### config.mk
export PLATFORM = asap7
export DESIGN_NAME = pll_dco_loop_flat
export DESIGN_NICKNAME = d
export VERILOG_FILES = /design/src/rtl/pll_dco_loop_if.sv /design/src/rtl/pll_dco_loop.sv /design/src/flat_wrapper.sv
export SDC_FILE = /design/constraint.sdc
export NUM_CORES = 1
export LEC_CHECK = 0
export ABC_CLOCK_PERIOD_IN_PS = 1860
export BUFFER_PORTS_ARGS = -buffer_cell BUFx3_ASAP7_75t_R
export CAP_MARGIN = 20
export CORE_ASPECT_RATIO = 2
export CORE_MARGIN = 2
export CORE_UTILIZATION = 65
export CORNER = TC
export DETAILED_ROUTE_END_ITERATION = 10
export PLACE_DENSITY_LB_ADDON = 0.15
export SKIP_LAST_GASP = 1
export SYNTH_ARGS = -nofsm -noshare
export SYNTH_HDL_FRONTEND = slang
export SYNTH_SLANG_ARGS = --single-unit
### constraint.sdc
# times in ps, capacitances in fF
create_clock -name clk -period 1860 [get_ports clk]
set_clock_uncertainty 5 [all_clocks]
set_input_delay 186 -clock clk [delete_from_list [all_inputs] [get_ports clk]]
set_output_delay 186 -clock clk [all_outputs]
set_load 2 [all_outputs]
### src/rtl/pll_dco_loop_if.sv
// Loop control inputs (enable, PFD pulses) and DCO/lock status outputs.
// The link controller drives master; the loop itself is the slave.
interface pll_dco_loop_if #(
  parameter int ACC_W = 16
);
  logic             en;
  logic             up;
  logic             dn;
  logic [ACC_W-1:0] fcw;
  logic             clk_out;
  logic             tick;
  logic             locked;

  modport master (output en, up, dn, input fcw, clk_out, tick, locked);
  modport slave  (input en, up, dn, output fcw, clk_out, tick, locked);
endinterface

### src/rtl/pll_dco_loop.sv
// PI loop filter steering a phase-accumulator DCO, plus a lock detector.
// PFD edge -> fcw change takes 4 cycles; no backpressure (free-running loop).
module pll_dco_loop #(
  parameter int               ACC_W    = 16,
  parameter logic [ACC_W-1:0] FCW_NOM  = 16'h1000,
  parameter logic [ACC_W-1:0] FCW_MIN  = 16'h0800,
  parameter logic [ACC_W-1:0] FCW_MAX  = 16'h2000,
  parameter int               KP_SHIFT = 4,
  parameter int               KI_SHIFT = 0,
  parameter int               INT_W    = 13,
  parameter int               LOCK_CYC = 64
) (
  input  logic           clk,
  input  logic           rst,
  pll_dco_loop_if.slave  bus
);

  localparam int FW = ACC_W + 2;
  localparam int IW = INT_W + KI_SHIFT + 2;
  localparam int CW = $clog2(LOCK_CYC + 1);

  localparam logic signed [IW-1:0] IMAX = IW'((1 <<< (INT_W - 1)) - 1);
  localparam logic signed [IW-1:0] IMIN = -IMAX;
  localparam logic signed [FW-1:0] FMIN = {2'b00, FCW_MIN};
  localparam logic signed [FW-1:0] FMAX = {2'b00, FCW_MAX};

  logic [2:0]             up_sync, dn_sync;
  logic                   up_evt, dn_evt;
  logic signed [1:0]      err;
  logic [INT_W-1:0]       integ, integ_next;
  logic signed [IW-1:0]   integ_sum;
  logic signed [FW-1:0]   fcw_sum;
  logic [ACC_W-1:0]       fcw_q, fcw_next;
  logic [ACC_W-1:0]       acc;
  logic [ACC_W:0]         acc_sum;
  logic [CW-1:0]          lock_cnt, lock_cnt_next;
  logic                   clk_out_q, tick_q, locked_q;

  // Simultaneous up/dn edges cancel; events outside en are dropped.
  always_comb begin
    err = 2'sb00;
    if (bus.en && up_evt && !dn_evt)
      err = 2'sb01;
    else if (bus.en && dn_evt && !up_evt)
      err = 2'sb11;
  end

  always_comb begin
    integ_sum = {{(IW-INT_W){integ[INT_W-1]}}, integ}
              + ({{(IW-2){err[1]}}, err} <<< KI_SHIFT);
    if (integ_sum > IMAX)
      integ_next = IMAX[INT_W-1:0];
    else if (integ_sum < IMIN)
      integ_next = IMIN[INT_W-1:0];
    else
      integ_next = integ_sum[INT_W-1:0];
  end

  // Widened sum so a saturated integrator plus the kick cannot wrap before the clamp.
  always_comb begin
    fcw_sum = {2'b00, FCW_NOM}
            + {{(FW-INT_W){integ_next[INT_W-1]}}, integ_next}
            + ({{(FW-2){err[1]}}, err} <<< KP_SHIFT);
    if (fcw_sum < FMIN)
      fcw_next = FCW_MIN;
    else if (fcw_sum > FMAX)
      fcw_next = FCW_MAX;
    else
      fcw_next = fcw_sum[ACC_W-1:0];
  end

  always_comb begin
    acc_sum = {1'b0, acc} + {1'b0, fcw_q};
    if (!bus.en || err != 2'sb00)
      lock_cnt_next = '0;
    else if (lock_cnt == CW'(LOCK_CYC))
      lock_cnt_next = lock_cnt;
    else
      lock_cnt_next = lock_cnt + CW'(1);
  end

  always_ff @(posedge clk or posedge rst) begin
    if (rst) begin
      up_sync   <= '0;
      dn_sync   <= '0;
      up_evt    <= 1'b0;
      dn_evt    <= 1'b0;
      integ     <= '0;
      fcw_q     <= FCW_NOM;
      acc       <= '0;
      clk_out_q <= 1'b0;
      tick_q    <= 1'b0;
      lock_cnt  <= '0;
      locked_q  <= 1'b0;
    end else begin
      up_sync  <= {up_sync[1:0], bus.up};
      dn_sync  <= {dn_sync[1:0], bus.dn};
      up_evt   <= up_sync[1] & ~up_sync[2];
      dn_evt   <= dn_sync[1] & ~dn_sync[2];
      lock_cnt <= lock_cnt_next;
      locked_q <= (lock_cnt_next == CW'(LOCK_CYC));
      if (bus.en) begin
        integ     <= integ_next;
        fcw_q     <= fcw_next;
        acc       <= acc_sum[ACC_W-1:0];
        tick_q    <= acc_sum[ACC_W];
        clk_out_q <= acc_sum[ACC_W-1];
      end else begin
        tick_q    <= 1'b0;
      end
    end
  end

  assign bus.fcw     = fcw_q;
  assign bus.clk_out = clk_out_q;
  assign bus.tick    = tick_q;
  assign bus.locked  = locked_q;

endmodule

### src/flat_wrapper.sv
// flat-port wrapper written by rule: the top's interface ports become plain ports
module pll_dco_loop_flat 
#(
  parameter int               ACC_W    = 16,
  parameter logic [ACC_W-1:0] FCW_NOM  = 16'h1000,
  parameter logic [ACC_W-1:0] FCW_MIN  = 16'h0800,
  parameter logic [ACC_W-1:0] FCW_MAX  = 16'h2000,
  parameter int               KP_SHIFT = 4,
  parameter int               KI_SHIFT = 0,
  parameter int               INT_W    = 13,
  parameter int               LOCK_CYC = 64
)
  (clk, rst, bus_en, bus_up, bus_dn, bus_fcw, bus_clk_out, bus_tick, bus_locked);
  pll_dco_loop_if #(.ACC_W(ACC_W)) bus_i ();
  input  logic clk;
  input  logic rst;
  input wire logic [$bits(bus_i.en)-1:0] bus_en;
  input wire logic [$bits(bus_i.up)-1:0] bus_up;
  input wire logic [$bits(bus_i.dn)-1:0] bus_dn;
  output wire logic [$bits(bus_i.fcw)-1:0] bus_fcw;
  output wire logic [$bits(bus_i.clk_out)-1:0] bus_clk_out;
  output wire logic [$bits(bus_i.tick)-1:0] bus_tick;
  output wire logic [$bits(bus_i.locked)-1:0] bus_locked;
  assign bus_i.en = bus_en;
  assign bus_i.up = bus_up;
  assign bus_i.dn = bus_dn;
  assign bus_fcw = bus_i.fcw;
  assign bus_clk_out = bus_i.clk_out;
  assign bus_tick = bus_i.tick;
  assign bus_locked = bus_i.locked;
  pll_dco_loop #(.ACC_W(ACC_W), .FCW_NOM(FCW_NOM), .FCW_MIN(FCW_MIN), .FCW_MAX(FCW_MAX), .KP_SHIFT(KP_SHIFT), .KI_SHIFT(KI_SHIFT), .INT_W(INT_W), .LOCK_CYC(LOCK_CYC)) u_core (.clk(clk), .rst(rst), .bus(bus_i));
endmodule
### asap7_excerpts/config.mk
# From asap7/config.mk (excerpt)
# A value set with ?= is a default, which the design's own settings replace.
export DONT_USE_CELLS          = *x1p*_ASAP7* *xp*_ASAP7*
export DONT_USE_CELLS          += SDF* ICG*
export MIN_ROUTING_LAYER       ?= M2
export MIN_CLK_ROUTING_LAYER   ?= M4
export MAX_ROUTING_LAYER       ?= M7
### asap7_excerpts/tech.lef
# From asap7/lef/asap7_tech_1x_201209.lef (excerpt)
LAYER M1
  TYPE ROUTING ;
  DIRECTION VERTICAL ;
  PITCH 0.036 ;
  WIDTH 0.018 ;
END M1
LAYER M2
  TYPE ROUTING ;
  DIRECTION HORIZONTAL ;
  WIDTH 0.018 ;
  PITCH 0.045 0.036 ;
END M2
LAYER M3
  TYPE ROUTING ;
  DIRECTION VERTICAL ;
  PITCH 0.036 ;
  WIDTH 0.018 ;
END M3
LAYER M4
  TYPE ROUTING ;
  DIRECTION HORIZONTAL ;
  PITCH 0.048 ;
  WIDTH 0.024 ;
END M4
LAYER M5
  TYPE ROUTING ;
  DIRECTION VERTICAL ;
  PITCH 0.048 ;
  WIDTH 0.024 ;
END M5
LAYER M6
  TYPE ROUTING ;
  DIRECTION HORIZONTAL ;
  PITCH 0.064 ;
  WIDTH 0.032 ;
END M6
LAYER M7
  TYPE ROUTING ;
  DIRECTION VERTICAL ;
  PITCH 0.064 ;
  WIDTH 0.032 ;
  TYPE ROUTING ;
  DIRECTION VERTICAL ;
END M7
# From asap7/lef/asap7sc7p5t_28_R_1x_220121a.lef (excerpt)
SITE asap7sc7p5t
  CLASS CORE ;
  SIZE 0.054 BY 0.270 ;
END asap7sc7p5t
### asap7_excerpts/setRC.tcl
# From asap7/setRC.tcl (excerpt)
# kohm/um and fF/um, for estimates until the routed wires are extracted.
set_layer_rc -layer M2 -resistance 4.62311E-02 -capacitance 1.84542E-01
set_layer_rc -layer M3 -resistance 3.63251E-02 -capacitance 1.53955E-01
set_layer_rc -layer M4 -resistance 2.03083E-02 -capacitance 1.89434E-01
set_layer_rc -layer M5 -resistance 1.93005E-02 -capacitance 1.71593E-01
set_layer_rc -layer M6 -resistance 1.18619E-02 -capacitance 1.76146E-01
set_layer_rc -layer M7 -resistance 1.25311E-02 -capacitance 1.47030E-01
set_wire_rc -signal -resistance 3.23151E-02 -capacitance 1.73323E-01
set_wire_rc -clock -resistance 5.13971E-02 -capacitance 1.44549E-01
### asap7_excerpts/cells.lib
/* Excerpt of the cell library that the flow read, with its values unchanged. It holds, for a
   selection of cell families, the type with the most instances after synthesis of run 1. Some cells
   of the worst setup path after synthesis of run 1 are included. Delay tables are given for some
   arcs of that path, cut to the rows and columns near its slews and loads. Where several tables fit
   an arc's edges, the slowest sets its delay; tables that set no delay on this path are left out.
   Units and nominal conditions, the same in each file, are given once. Other cells, attributes and
   tables are omitted. */
/* asap7/lib/NLDM/asap7sc7p5t_AO_RVT_TT_nldm_211120.lib.gz */
library (asap7sc7p5t_AO_RVT_TT_nldm_211120) {
  delay_model : table_lookup;
  capacitive_load_unit (1,ff);
  leakage_power_unit : "1pW";
  time_unit : "1ps";
  voltage_unit : "1V";
  input_threshold_pct_fall : 50;
  input_threshold_pct_rise : 50;
  nom_temperature : 25;
  nom_voltage : 0.7;
  output_threshold_pct_fall : 50;
  output_threshold_pct_rise : 50;
  slew_lower_threshold_pct_fall : 10;
  slew_lower_threshold_pct_rise : 10;
  slew_upper_threshold_pct_fall : 90;
  slew_upper_threshold_pct_rise : 90;
  operating_conditions (PVT_0P7V_25C) {
    process : 1;
    temperature : 25;
    voltage : 0.7;
  }
  lu_table_template (delay_template_7x7_x1) {
    variable_1 : input_net_transition;
    variable_2 : total_output_net_capacitance;
  }
  cell (AOI21x1_ASAP7_75t_R) {
    area : 0.11664;
    pin (Y) {
      direction : output;
      function : "(!A1 * !B) + (!A2 * !B)";
      max_capacitance : 23.04;
      timing () {
        related_pin : "B";
        timing_sense : negative_unate;
        timing_type : combinational;
        when : "(A1 * !A2)";
        cell_rise (delay_template_7x7_x1) {
          index_1 ("10, 20");
          index_2 ("1.44, 2.88, 5.76");
          values ( \
            "14.7002, 20.4118, 31.6265", \
            "17.9231, 23.5692, 34.8207" \
          );
        }
      }
    }
    pin (A1) {
      direction : input;
      capacitance : 1.11252;
    }
    pin (A2) {
      direction : input;
      capacitance : 0.963289;
    }
    pin (B) {
      direction : input;
      capacitance : 1.13437;
    }
  }
}
/* asap7/lib/NLDM/asap7sc7p5t_INVBUF_RVT_TT_nldm_220122.lib.gz */
library (asap7sc7p5t_INVBUF_RVT_TT_nldm_211120) {
  lu_table_template (delay_template_7x7_x1) {
    variable_1 : input_net_transition;
    variable_2 : total_output_net_capacitance;
  }
  cell (BUFx2_ASAP7_75t_R) {
    area : 0.0729;
    pin (Y) {
      direction : output;
      function : "A";
      max_capacitance : 92.16;
      timing () {
        related_pin : "A";
        timing_sense : positive_unate;
        timing_type : combinational;
        cell_fall (delay_template_7x7_x1) {
          index_1 ("20, 40");
          index_2 ("5.76, 11.52");
          values ( \
            "32.0155, 41.7962", \
            "38.7057, 48.4234" \
          );
        }
      }
    }
    pin (A) {
      direction : input;
      capacitance : 0.534279;
    }
  }
  cell (INVx1_ASAP7_75t_R) {
    area : 0.04374;
    leakage_power () {
      value : 51.1588;
    }
    pin (Y) {
      direction : output;
      function : "!A";
      max_capacitance : 46.08;
    }
    pin (A) {
      direction : input;
      capacitance : 0.619928;
    }
  }
}
/* asap7/lib/NLDM/asap7sc7p5t_OA_RVT_TT_nldm_211120.lib.gz */
library (asap7sc7p5t_OA_RVT_TT_nldm_211120) {
  lu_table_template (delay_template_7x7_x1) {
    variable_1 : input_net_transition;
    variable_2 : total_output_net_capacitance;
  }
  cell (OA21x2_ASAP7_75t_R) {
    area : 0.10206;
    leakage_power () {
      value : 177.822;
    }
    pin (Y) {
      direction : output;
      function : "(A1 * B) + (A2 * B)";
      max_capacitance : 92.16;
      timing () {
        related_pin : "B";
        timing_sense : positive_unate;
        timing_type : combinational;
        when : "(A1 * !A2)";
        cell_rise (delay_template_7x7_x1) {
          index_1 ("5, 10, 20");
          index_2 ("1.44, 2.88");
          values ( \
            "21.7928, 25.4705", \
            "22.9436, 26.6196", \
            "25.2324, 28.9025" \
          );
        }
      }
    }
    pin (A1) {
      direction : input;
      capacitance : 0.554684;
    }
    pin (A2) {
      direction : input;
      capacitance : 0.584891;
    }
    pin (B) {
      direction : input;
      capacitance : 0.572654;
    }
  }
}
/* asap7/lib/NLDM/asap7sc7p5t_SEQ_RVT_TT_nldm_220123.lib */
library (asap7sc7p5t_SEQ_RVT_TT_nldm_220123) {
  cell (DFFASRHQNx1_ASAP7_75t_R) {
    area : 0.37908;
    leakage_power () {
      value : 288.555;
    }
    pin (QN) {
      direction : output;
      function : "IQN";
      max_capacitance : 46.08;
    }
    pin (CLK) {
      direction : input;
      capacitance : 0.462899;
    }
    pin (D) {
      direction : input;
      capacitance : 0.561679;
    }
    pin (RESETN) {
      direction : input;
      capacitance : 0.73979;
    }
    pin (SETN) {
      direction : input;
      capacitance : 1.07945;
    }
    ff (IQN,IQNN) {
      clear : "!SETN";
      clocked_on : "CLK";
      next_state : "!D";
      preset : "!RESETN";
    }
  }
}
/* asap7/lib/NLDM/asap7sc7p5t_SIMPLE_RVT_TT_nldm_211120.lib.gz */
library (asap7sc7p5t_SIMPLE_RVT_TT_nldm_211120) {
  lu_table_template (delay_template_7x7_x1) {
    variable_1 : input_net_transition;
    variable_2 : total_output_net_capacitance;
  }
  cell (NAND2x1_ASAP7_75t_R) {
    area : 0.08748;
    pin (Y) {
      direction : output;
      function : "(!A) + (!B)";
      max_capacitance : 46.08;
      timing () {
        related_pin : "B";
        timing_sense : negative_unate;
        timing_type : combinational;
        cell_rise (delay_template_7x7_x1) {
          index_1 ("20, 40");
          index_2 ("0.72, 1.44, 2.88");
          values ( \
            "13.3084, 16.7799, 22.6515", \
            "17.7759, 22.5123, 29.8862" \
          );
        }
      }
    }
    pin (A) {
      direction : input;
      capacitance : 0.990183;
    }
    pin (B) {
      direction : input;
      capacitance : 0.990331;
    }
  }
}
== Use of the excerpt's cells after synthesis of run 1 ==
{| class="wikitable"
|+ Cells by type
! library cell !! number !! total area (um2)
|-
| DFFASRHQNx1 || 60 || 22.745
|-
| INVx1 || 48 || 2.100
|-
| OA21x2 || 40 || 4.082
|-
| NAND2x1 || 33 || 2.887
|-
| BUFx2 || 25 || 1.822
|-
| AOI21x1 || 7 || 0.816
|-
| other types (40) || 299 || 36.056
|-
| all cells || 512 || 70.509
|}

== Slew, load and delay along the worst setup path after synthesis of run 1 ==
OpenSTA, ideal clock, no wires.

* Kind: input port to flip-flop
* Arrival at the input port: 186.0 ps

{| class="wikitable"
|+ Arc by arc
! library cell !! arc !! transitions !! input transition (ps) !! fanout !! output load (fF) !! arc delay (ps) !! arrival at the output (ps)
|-
| BUFx6f || A to Y || rise to rise || 0.0 || 10 || 6.56 || 16.0 || 202.0
|-
| AND2x4 || A to Y || rise to rise || 13.9 || 8 || 7.04 || 26.1 || 228.1
|-
| NAND2x2 || B to Y || rise to fall || 21.1 || 9 || 5.62 || 18.0 || 246.1
|-
| BUFx2 || A to Y || fall to fall || 23.0 || 10 || 7.00 || 35.1 || 281.2
|-
| BUFx2 || A to Y || fall to fall || 27.8 || 11 || 8.86 || 39.9 || 321.1
|-
| FAx1 || B to CON || fall to rise || 34.0 || 4 || 3.84 || 54.5 || 375.6
|-
| INVx1 || A to Y || rise to fall || 86.3 || 4 || 1.99 || 28.0 || 403.6
|-
| OR5x1 || C to Y || fall to fall || 32.0 || 2 || 1.52 || 53.4 || 457.0
|-
| NAND2x1 || B to Y || fall to rise || 22.2 || 3 || 2.11 || 20.2 || 477.3
|-
| NAND2x1 || B to Y || rise to fall || 28.7 || 1 || 0.58 || 10.7 || 488.0
|-
| OA21x2 || A2 to Y || fall to fall || 12.2 || 1 || 1.13 || 25.1 || 513.1
|-
| AOI21x1 || B to Y || fall to rise || 10.9 || 1 || 1.49 || 15.2 || 528.2
|-
| FAx1 || CI to SN || rise to rise || 20.6 || 4 || 2.57 || 72.0 || 600.2
|-
| BUFx2 || A to Y || rise to rise || 83.3 || 10 || 6.48 || 46.5 || 646.7
|-
| NOR2x1 || B to Y || rise to fall || 33.6 || 9 || 5.85 || 34.4 || 681.1
|-
| OAI21x1 || A2 to Y || fall to rise || 46.6 || 5 || 3.69 || 32.5 || 713.6
|-
| OR3x1 || B to Y || rise to rise || 43.8 || 2 || 1.75 || 27.7 || 741.3
|-
| AO31x2 || B to Y || rise to rise || 19.0 || 3 || 1.62 || 28.1 || 769.5
|-
| OA21x2 || B to Y || rise to rise || 14.2 || 3 || 2.39 || 26.3 || 795.8
|-
| OA31x2 || A2 to Y || rise to rise || 16.3 || 6 || 5.57 || 39.5 || 835.3
|-
| XOR2x2 || A to Y || rise to fall || 30.9 || 4 || 2.54 || 34.9 || 870.2
|-
| OA33x2 || B2 to Y || fall to fall || 15.7 || 1 || 1.20 || 38.4 || 908.7
|-
| BUFx6f || A to Y || fall to fall || 16.1 || 8 || 4.98 || 21.5 || 930.1
|-
| OA211x2 || A2 to Y || fall to fall || 10.4 || 1 || 0.56 || 30.6 || 960.7
|}

* Arrival time: 960.7 ps
* Data required time: 1846.5 ps
* Setup slack: 885.8 ps

==> results.ini, run 1 <==
[pwr]
p_per_area_mw_per_mm2 = 3750
ir_worst_vdd_uv = 789
leakagePower_nw = 51.5

[timing]
period_minus_slack_ps = 1124
maxSlewHeadroom = 0.203
setup_viol_count_final = 0
fin_crit_sh = 0.604
tightest_slew_ps = 255
drv_slew = 0
rsz0062_at_grt = no
final_hold_viol_count = 0
setup_tns_ps = 0
timing.final.ws_setup_ps = 736
max_freq_mhz = 890

[routing]
drc_errors = 0
drt_pre_antenna_iters = 6
ant_nets = 0
wl_per_cell_um = 2.09
drt-vias-per-instance = 7.14
drt-total-wl_um = 1440
drt-initial-drc-count = 143
num_vias = 4915

[final_layout]
final_cell_mix = 60 x DFFASRHQNx1, 60 x TIEHIx1, 47 x INVx1, 40 x OA21x2, 34 x OR3x1
final_nets = 593
fin_area_um2 = 77.6
utilization = 0.744
area_growth_pct = 10.0
drive_above_1_share = 0.352
diodes = 0

[die]
io_pins = 24
placementRows = 53
dieArea_um2 = 213
core_area_um2 = 104
chipWidth_um = 11.4
die_h_um = 18.7
start_util = 0.676

[placement]
io_buffers = 21
globalplace.congestion = 0.568
post-dp-hpwl_um = 1140
post_dp_cell_area_um2 = 75.9
pre_cts_ws_ps = 691

[global_route]
grt_max_degree = 47
grt_overflow = 0
grt_use_total = 0.0843
grt_first_pass_wirelength_um = 2290
first_global_vias = 4755

[logic_synthesis]
ys_types = 46
synth_flop_cell = DFFASRHQNx1
synth_area_um2 = 70.5
synth-warning-count = 1
post_synth_inst_count = 512
async_flop_share = 1.00
ys_seq_area_frac = 0.323
ys_seq_elements = 60
avgSynthCellArea_um2 = 0.138

[critical_path]
rr_endpoint = u_core.bus.fcw[7]
arrival_ps = 1173
worstSetupPathType = primary input to register
cp.required_ps = 1910
reg2regPathDepth = 21
ff2ff_setup_slack_ps = 827
start_kind = primary input
crit_path_end_kind = register
worstReg2RegStart = u_core.dn_evt
crit_path_max_fanout = 46
startpoint = bus_en

[clock_network]
clockBufferDepth = 2
cts.sinks = 60
post_cts_resized = 0
clkTransAtPathRegs_ps = 23
clk_latency_ps = 63
cts_made_buffers = 9
hold_buffers = 0
htree_num_levels = 3
cts_setup_buffers = 0
clockRootBuffer = BUFx4
cts_tree = built

[worst_hold_path]
holdPathEnd = u_core.dn_sync[2]
holdPathStages = 1
hp-class = register to register
hp-start = u_core.dn_sync[1]

[job]
drv_cap = 0

[outcome]
status = complete, no violations

## sequential cells by signal, summed over array words and instances (netlist names)
| name | count |
|---|---|
| u_core.dn_sync | 3 |
| u_core.bus.clk_out | 1 |
| u_core.up_sync | 3 |
| u_core.dn_evt | 1 |
| u_core.up_evt | 1 |
| u_core.bus.tick | 1 |
| u_core.bus.fcw | 14 |
| u_core.bus.locked | 1 |
| u_core.acc | 15 |
| u_core.integ | 13 |
| u_core.lock_cnt | 7 |
## per-stage QoR
stage | hold WS (ps) | total power, mW | instances
detailed placement | 42.3 | 0.262 | 672
CTS | 40.2 | 0.290 | 688
finish | 40.0 | 0.291 | 688
global route | 42.2 | 0.301 | 688
global placement | 41.7 | 0.259 | 672
floorplan | 41.6 | 0.241 | 572
## critical path, cell delays in order
cell	delay, ps
BUFx3	52
AND2x4	51
NAND2x2	61
FAx1	76
INVx1	39
AND4x1	42
OAI21x1	17
NAND2x1	20
OA21x2	25
AOI21x1	13
FAx1	162
BUFx3	42
OR2x2	47
AO21x1	45
OA21x2	26
OR3x1	35
AO31x2	26
OA21x2	22
OA31x2	37
XOR2x2	37
OA33x2	52
OA211x2	38
## cells by family after synthesis
group	Yosys count	synth area share
AND/OR/NAND/NOR	172	0.231
AO/OA/AOI/OAI	136	0.235
buffers and inverters	80	0.0662
flip-flops	60	0.323
XOR/XNOR	40	0.0914
adder cells (fa/ha/maj)	22	0.0523
other	2	0.00124
## how the worst max path moves through the flow
stage                              endpoint  slack [ps]  cells after the start
after detailed placement  u_core.bus.fcw[7]         691                     22
after floorplan           u_core.bus.fcw[7]         886                     24
final                     u_core.bus.fcw[7]         736                     22
after CTS                 u_core.bus.fcw[7]         756                     22
after global routing      u_core.bus.fcw[7]         707                     22
after global placement    u_core.bus.fcw[7]         713                     22
## Yosys cell counts (2+ instances only)
library cell | instances | share of area
OA211x2 | 10 | 0.017
NAND2x1 | 33 | 0.041
AOI21x1 | 7 | 0.012
OR2x2 | 11 | 0.014
MAJx2 | 11 | 0.020
FAx1 | 11 | 0.032
AND5x1 | 5 | 0.0083
OR3x1 | 34 | 0.042
XOR2x2 | 15 | 0.034
OR4x1 | 5 | 0.0072
NAND3x1 | 3 | 0.0068
AO221x1 | 4 | 0.0083
NOR3x1 | 4 | 0.0091
AO32x1 | 3 | 0.0050
AO21x1 | 31 | 0.038
AO31x2 | 4 | 0.013
AND2x2 | 29 | 0.036
OA31x2 | 6 | 0.019
OR5x1 | 4 | 0.0066
XNOR2x1 | 2 | 0.0050
AOI211x1 | 6 | 0.015
DFFASRHQNx1 | 60 | 0.32
OA33x2 | 3 | 0.0062
OA21x2 | 40 | 0.058
AND4x1 | 7 | 0.010
OA22x2 | 2 | 0.0041
INVx1 | 48 | 0.030
AND3x1 | 18 | 0.022
BUFx2 | 25 | 0.026
OAI21x1 | 13 | 0.022
BUFx6f | 3 | 0.0062
NOR2x1 | 16 | 0.020
AO211x2 | 3 | 0.0099
BUFx3 | 2 | 0.0025
XNOR2x2 | 23 | 0.052
## metal layers
layer / vias to the layer above / routed length [um] / global-route usage
M7: - / 0 / 0
M6: 0 / 0 / 0
M5: 0 / 97 / 0.0396
M4: 67 / 97 / 0.0139
M3: 301 / 862 / 0.210
M2: 2729 / 382 / 0.138
M1: 1818 / - / -
## layout make-up
cell class	count	area, um2
Tap cell	106	3.09
Tie cell	62	2.71
Multi-Input combinational cell	370	43.0
Timing Repair Buffer	24	2.10
Sequential cell	60	22.7
Clock inverter	6	0.569
Inverter	50	2.25
Clock buffer	10	1.12
Fill cell	550	26.7
## power breakdown
| part | total, mW | switching, mW | internal [mW] | leakage (nW) |
|---|---|---|---|---|
| logic | 0.187 | 0.0900 | 0.0971 | 39.0 |
| registers | 0.0746 | 0.0193 | 0.0553 | 10.4 |
| clock network | 0.0291 | 0.0164 | 0.0126 | 2.07 |
| total | 0.291 | 0.126 | 0.165 | 51.5 |
(Power assumes the default switching activity.)
==> run 2: changes to the inputs <==
--- a/config.mk
+++ b/config.mk
@@ -5,12 +5,13 @@
 export SDC_FILE = /design/constraint.sdc
 export NUM_CORES = 1
 export LEC_CHECK = 0
-export ABC_CLOCK_PERIOD_IN_PS = 1860
+export ABC_AREA = 1
+export ABC_CLOCK_PERIOD_IN_PS = 1020
 export BUFFER_PORTS_ARGS = -buffer_cell BUFx3_ASAP7_75t_R
 export CAP_MARGIN = 20
 export CORE_ASPECT_RATIO = 2
 export CORE_MARGIN = 2
-export CORE_UTILIZATION = 65
+export CORE_UTILIZATION = 56
 export CORNER = TC
 export DETAILED_ROUTE_END_ITERATION = 10
 export PLACE_DENSITY_LB_ADDON = 0.15
==> constraint.sdc (replaced) <==
# times in ps, capacitances in fF
create_clock -name clk -period 1020 [get_ports clk]
set_clock_uncertainty 5 [all_clocks]
set_input_delay 102 -clock clk [delete_from_list [all_inputs] [get_ports clk]]
set_output_delay 102 -clock clk [all_outputs]
set_load 2 [all_outputs]
==> results.ini, run 2 <==
[critical_path]
ff2ff_setup_slack_ps = 133  ; was 827 ps
crit_path_max_fanout = 17  ; was 46
cpPeakStageDelay_ps = 85  ; was 162 ps
crit_path_end_kind = register  ; unchanged
arrival_ps = 926  ; was 1173 ps
reg2regPathDepth = 28  ; was 21
worstSetupPathType = register to register  ; was primary input to register
start_kind = register  ; was primary input
cp_slowest_cell = FAx1  ; unchanged
cp.required_ps = 1060  ; was 1910 ps

[routing]
drt-initial-drc-count = 76  ; was 143
drt-total-wl_um = 1210  ; was 1440 um
ant_nets = 0  ; unchanged
drt_pre_antenna_iters = 3  ; was 6
drt-vias-per-instance = 6.04  ; was 7.14
wl_per_cell_um = 1.73  ; was 2.09 um
drc_errors = 0  ; unchanged
num_vias = 4235  ; was 4915

[final_layout]
stdcell_count = 701  ; was 688
top_register = u_core.acc  ; unchanged
area_growth_pct = 12.4  ; was 10.0%
largest_reg_flops = 15  ; unchanged
final_nets = 600  ; was 593
diodes = 0  ; unchanged
final_cell_mix = 94 x INVx1, 60 x NOR2x1, 60 x DFFASRHQNx1, 60 x TIEHIx1, 48 x AO21x1  ; was 60 x DFFASRHQNx1, 60 x TIEHIx1, 47 x INVx1, 40 x OA21x2, 34 x OR3x1
final_common_cell = INVx1
drive_above_1_share = 0.222  ; was 0.352

[pwr]
power_mw = 0.469  ; was 0.291 mW
p_per_area_mw_per_mm2 = 6330  ; was 3750 mW/mm2
ir_worst_vdd_uv = 1370  ; was 789 uV
leakagePower_nw = 47.4  ; was 51.5 nW

[clock_network]
cts_tree = built  ; unchanged
clockBufferDepth = 2  ; unchanged
clk_latency_ps = 64  ; was 63 ps
htree_num_levels = 3  ; unchanged
hold_buffers = 0  ; unchanged
cts_setup_buffers = 0  ; unchanged
clkTransAtPathRegs_ps = 25  ; was 23 ps
clockRootBuffer = BUFx4  ; unchanged
cts.sinks = 60  ; unchanged
cts_made_buffers = 9  ; unchanged
post_cts_resized = 0  ; unchanged

[global_route]
grt_util_m4 = 0.0133  ; was 0.0139
grt_first_pass_wirelength_um = 1980  ; was 2290 um
grt_use_total = 0.0682  ; was 0.0843
first_global_vias = 4200  ; was 4755
grt_max_degree = 61  ; was 47
m3_usage = 0.180  ; was 0.210
grt_overflow = 0  ; unchanged
busiest_layer = M3  ; unchanged
m2_usage = 0.109  ; was 0.138

[timing]
fin_hold_ws_ps = 28.9  ; was 40.0 ps
period_minus_slack_ps = 887
tightest_slew_ps = 210  ; was 255 ps
setup_tns_ps = 0  ; unchanged
rsz0062_at_grt = no  ; unchanged
maxSlewHeadroom = 0.344  ; was 0.203
setup_viol_count_final = 0  ; unchanged
fin_crit_sh = 0.869
drv_slew = 0  ; unchanged
timing.final.ws_setup_ps = 133  ; was 736 ps
final_hold_viol_count = 0  ; unchanged
max_freq_mhz = 1130

[logic_synthesis]
ys_types = 38  ; was 46
synth_top_area_frac = 0.345  ; was 0.323
synth-warning-count = 1  ; unchanged
yosysTopAreaCell = DFFASRHQNx1  ; unchanged
ys_seq_elements = 60  ; unchanged
post_synth_inst_count = 502  ; was 512
async_flop_share = 1.00  ; unchanged
avgSynthCellArea_um2 = 0.131  ; was 0.138 um2
synthTopCellsByCount = 95 x INVx1, 60 x DFFASRHQNx1, 60 x NOR2x1  ; was 60 x DFFASRHQNx1, 48 x INVx1, 40 x OA21x2
ys_seq_area_frac = 0.345  ; was 0.323
synth.area.top_cells = DFFASRHQNx1 35%, XOR2x2 9.0%, NOR2x1 8.0%, AO21x1 6.4%, OAI21x1 6.4%  ; was DFFASRHQNx1 32%, OA21x2 5.8%, XNOR2x2 5.2%, OR3x1 4.2%, NAND2x1 4.1%
yosysMostFrequentCell = INVx1  ; was DFFASRHQNx1
synth_flop_cell = DFFASRHQNx1  ; unchanged
synth_area_um2 = 65.9  ; was 70.5 um2

[die]
dieArea_um2 = 226  ; was 213 um2
start_util = 0.572  ; was 0.676
placementRows = 56  ; was 53
core_area_um2 = 115  ; was 104 um2
chipWidth_um = 11.7  ; was 11.4 um
die_h_um = 19.3  ; was 18.7 um
io_pins = 24  ; unchanged

[outcome]
status = complete, no violations  ; unchanged

[worst_hold_path]
hp-class = primary input to register  ; was register to register
holdPathStages = 1  ; unchanged

[placement]
pre_cts_ws_ps = 101  ; was 691 ps
io_buffers = 21  ; unchanged
dp.cells = 685  ; was 672
post-dp-hpwl_um = 984  ; was 1140 um
globalplace.congestion = 0.552  ; was 0.568

[job]
drv_cap = 0  ; unchanged

run 2: critical path, delay by kind of cell, from the launching register on:
kind | cells | cell delay [ps]
AO/OA/AOI/OAI | 10 | 297
XOR/XNOR | 1 | 50
adder cells (fa/ha/maj) | 2 | 132
buffers and inverters | 6 | 113
flip-flops | 1 | 77
AND/OR/NAND/NOR | 9 | 187
run 2: area by class of cell:
cell class / count / area (um2)
Inverter: 97 / 4.33
Multi-Input combinational cell: 329 / 37.3
Tie cell: 62 / 2.71
Sequential cell: 60 / 22.7
Clock inverter: 7 / 0.627
Tap cell: 112 / 3.27
Fill cell: 661 / 41.1
Timing Repair Buffer: 25 / 2.19
Clock buffer: 9 / 0.919
run 2: worst paths after layout:
check | start | end
max | u_core.up_evt | u_core.bus.fcw[2]
min | bus_up | u_core.up_sync[0]
max reg2reg | u_core.up_evt | u_core.bus.fcw[2]
min reg2reg | u_core.up_sync[1] | u_core.up_sync[2]
max in group asynchronous | rst | u_core.bus.fcw[12]
min in group asynchronous | rst | u_core.up_sync[0]
run 2: per-layer routing:
layer	wire [um]	part of all wire
M2	356	0.29
M6	0	0
M4	50	0.041
M7	0	0
M5	34	0.028
M3	772	0.64
run 2: where the power goes:
group          switching (mW)  internal [mW]  total (mW)
clock network          0.0301         0.0194      0.0495
registers              0.0263         0.0984       0.125
logic                   0.164          0.130       0.295
run 2: through the flow:
step                area, um2   util
global route             74.1  0.643
floorplan                68.5      -
global placement         72.5  0.630
detailed placement       72.5  0.630
finish                   74.1  0.643
CTS                      74.1  0.643
run 2: logic make-up after synthesis:
family                     Yosys count  share of synthesized area
and+or+nand+nor                    143                      0.209
buffers and inverters              111                     0.0881
xor gates and xnor gates            46                      0.113
other                                2                    0.00133
AOI/OAI and AO/OA                  127                      0.206
DFF                                 60                      0.345
adders and majority gates           13                     0.0381
==> run 3: changes to the inputs <==
--- a/config.mk
+++ b/config.mk
@@ -14,7 +14,7 @@
 export CORE_UTILIZATION = 56
 export CORNER = TC
 export DETAILED_ROUTE_END_ITERATION = 10
-export PLACE_DENSITY_LB_ADDON = 0.15
+export PLACE_DENSITY = 0.88
 export SKIP_LAST_GASP = 1
 export SYNTH_ARGS = -nofsm -noshare
 export SYNTH_HDL_FRONTEND = slang
==> results.ini, run 3 (same netlist as run 2, synthesis figures left out) <==
[timing]
tightest_slew_ps = 252  ; was 210 ps
fin_hold_ws_ps = 30.3  ; was 28.9 ps
maxSlewHeadroom = 0.212  ; was 0.344
rsz0062_at_grt = no  ; unchanged
final_hold_viol_count = 0  ; unchanged
fin_crit_sh = 0.877  ; was 0.869
period_minus_slack_ps = 894  ; was 887 ps
timing.final.ws_setup_ps = 126  ; was 133 ps
drv_slew = 0  ; unchanged
max_freq_mhz = 1120  ; was 1130 MHz
setup_tns_ps = 0  ; unchanged
setup_viol_count_final = 0  ; unchanged

[placement]
post-dp-hpwl_um = 954  ; was 984 um
io_buffers = 21  ; unchanged
pre_cts_ws_ps = 95.4  ; was 101 ps
post_dp_cell_area_um2 = 72.4  ; was 72.5 um2
globalplace.congestion = 0.557  ; was 0.552

[pwr]
p_per_area_mw_per_mm2 = 6390  ; was 6330 mW/mm2
power.switching_mw = 0.220  ; was 0.221 mW
internal-power_mw = 0.256  ; was 0.248 mW
p_comb_frac = 0.618  ; was 0.628
ir_worst_vdd_uv = 1470  ; was 1370 uV
seqPwrFrac = 0.263  ; was 0.266
power.clock.fraction = 0.120  ; was 0.106
leakagePower_nw = 47.7  ; was 47.4 nW
swShare = 0.462  ; was 0.471

[final_layout]
final_common_cell = INVx1  ; unchanged
largest_reg_flops = 15  ; unchanged
final_nets = 599  ; was 600
utilization = 0.647  ; was 0.643
fin_area_um2 = 74.4  ; was 74.1 um2
diodes = 0  ; unchanged
top_register = u_core.acc  ; unchanged
drive_above_1_share = 0.221  ; was 0.222
area_growth_pct = 13.0  ; was 12.4%
final_cell_mix = 94 x INVx1, 60 x NOR2x1, 60 x DFFASRHQNx1, 60 x TIEHIx1, 48 x AO21x1  ; unchanged

[clock_network]
cts_made_buffers = 9  ; unchanged
cts_tree = built  ; unchanged
post_cts_resized = 0  ; unchanged
clk_latency_ps = 63  ; was 64 ps
clockRootBuffer = BUFx4  ; unchanged
clockBufferDepth = 2  ; unchanged
htree_num_levels = 3  ; unchanged
clkTransAtPathRegs_ps = 24  ; was 25 ps
cts_setup_buffers = 0  ; unchanged
cts.sinks = 60  ; unchanged
hold_buffers = 0  ; unchanged

[die]
die_h_um = 19.3  ; unchanged
placementRows = 56  ; unchanged
io_pins = 24  ; unchanged
core_area_um2 = 115  ; unchanged
dieArea_um2 = 226  ; unchanged
start_util = 0.572  ; unchanged
chipWidth_um = 11.7  ; unchanged

[critical_path]
cp.required_ps = 1060  ; about the same
arrival_ps = 934  ; was 926 ps
worstSetupPathType = register to register  ; unchanged
cp_slowest_cell = FAx1  ; unchanged
crit_path_end_kind = register  ; unchanged
start_kind = register  ; unchanged
cpPeakStageDelay_ps = 80  ; was 85 ps
crit_path_max_fanout = 12  ; was 17

[job]
drv_cap = 0  ; unchanged

[routing]
ant_nets = 0  ; unchanged
drc_errors = 0  ; unchanged
drt-vias-per-instance = 6.07  ; was 6.04
wl_per_cell_um = 1.67  ; was 1.73 um
drt_pre_antenna_iters = 4  ; was 3
drt-total-wl_um = 1170  ; was 1210 um
num_vias = 4252  ; was 4235
drt-initial-drc-count = 94  ; was 76

[global_route]
first_global_vias = 4208  ; was 4200
grt_max_degree = 61  ; unchanged
grt_overflow = 0  ; unchanged
grt_first_pass_wirelength_um = 1940  ; was 1980 um
grt_use_total = 0.0657  ; was 0.0682

[outcome]
status = complete, no violations  ; unchanged

[worst_hold_path]
hp-class = primary input to register  ; unchanged

## run 3: cell types whose count changed in the layout (fill, tap and decap cells not counted)
cell	delta
INVx6	-1
CKINVDCx5p33	+1
INVx3	-2
INVx5	+1
BUFx3	-1
BUFx10	+2
INVx4	-1
## run 3: power groups by stage
stage / clock (mW) / combinational [mW] / sequential (mW)
finish: 0.0569 / 0.294 / 0.125
global placement: 0 / 0.287 / 0.126
CTS: 0.0574 / 0.294 / 0.125
global route: 0.0596 / 0.307 / 0.126
detailed placement: 0 / 0.292 / 0.127
floorplan: 0 / 0.259 / 0.123
## run 3: metrics by stage
step                power, mW  std cells
floorplan               0.381        562
global placement        0.413        684
detailed placement      0.419        684
CTS                     0.476        700
global route            0.493        700
finish                  0.475        700
## run 3: critical path: cells and delay by family (launching register included)
kind	cells	cell delay [ps]
fa+ha+maj	2	126
flops	1	76
simple gates	12	277
compound gates	9	229
buf+inv	6	153
## run 3: final timing paths
kind / start / to / slack [ps] / cells past startpoint
max in group asynchronous: rst / u_core.bus.fcw[12] / 836 / 3
min in group asynchronous: rst / u_core.dn_evt / 77 / 3
hold reg to reg: u_core.dn_sync[0] / u_core.dn_sync[1] / 41 / 1
setup reg to reg: u_core.up_evt / u_core.bus.fcw[0] / 126 / 29
setup / recovery: u_core.up_evt / u_core.bus.fcw[0] / 126 / 29
hold / removal: bus_up / u_core.up_sync[0] / 30 / 1
## run 3: layout make-up
cell class / count / area [um2]
multi-input cells: 329 / 37.3
repair buffers: 24 / 2.10
clock inverters: 5 / 0.700
clock buffers: 11 / 1.33
flip-flops and latches: 60 / 22.7
well taps: 112 / 3.27
tie cells: 62 / 2.71
inverters: 97 / 4.33
fillers: 585 / 40.7
## run 3: per-layer routing
metal  wire, um  vias up  GRT usage  part of all wire
M1            -     1639          -                 -
M2          330     2392      0.108              0.28
M3          734      190      0.171              0.63
M4           66       31     0.0138             0.056
M5           39        0     0.0189             0.033
M6            0        0          0                 0
M7            0        -          0                 0
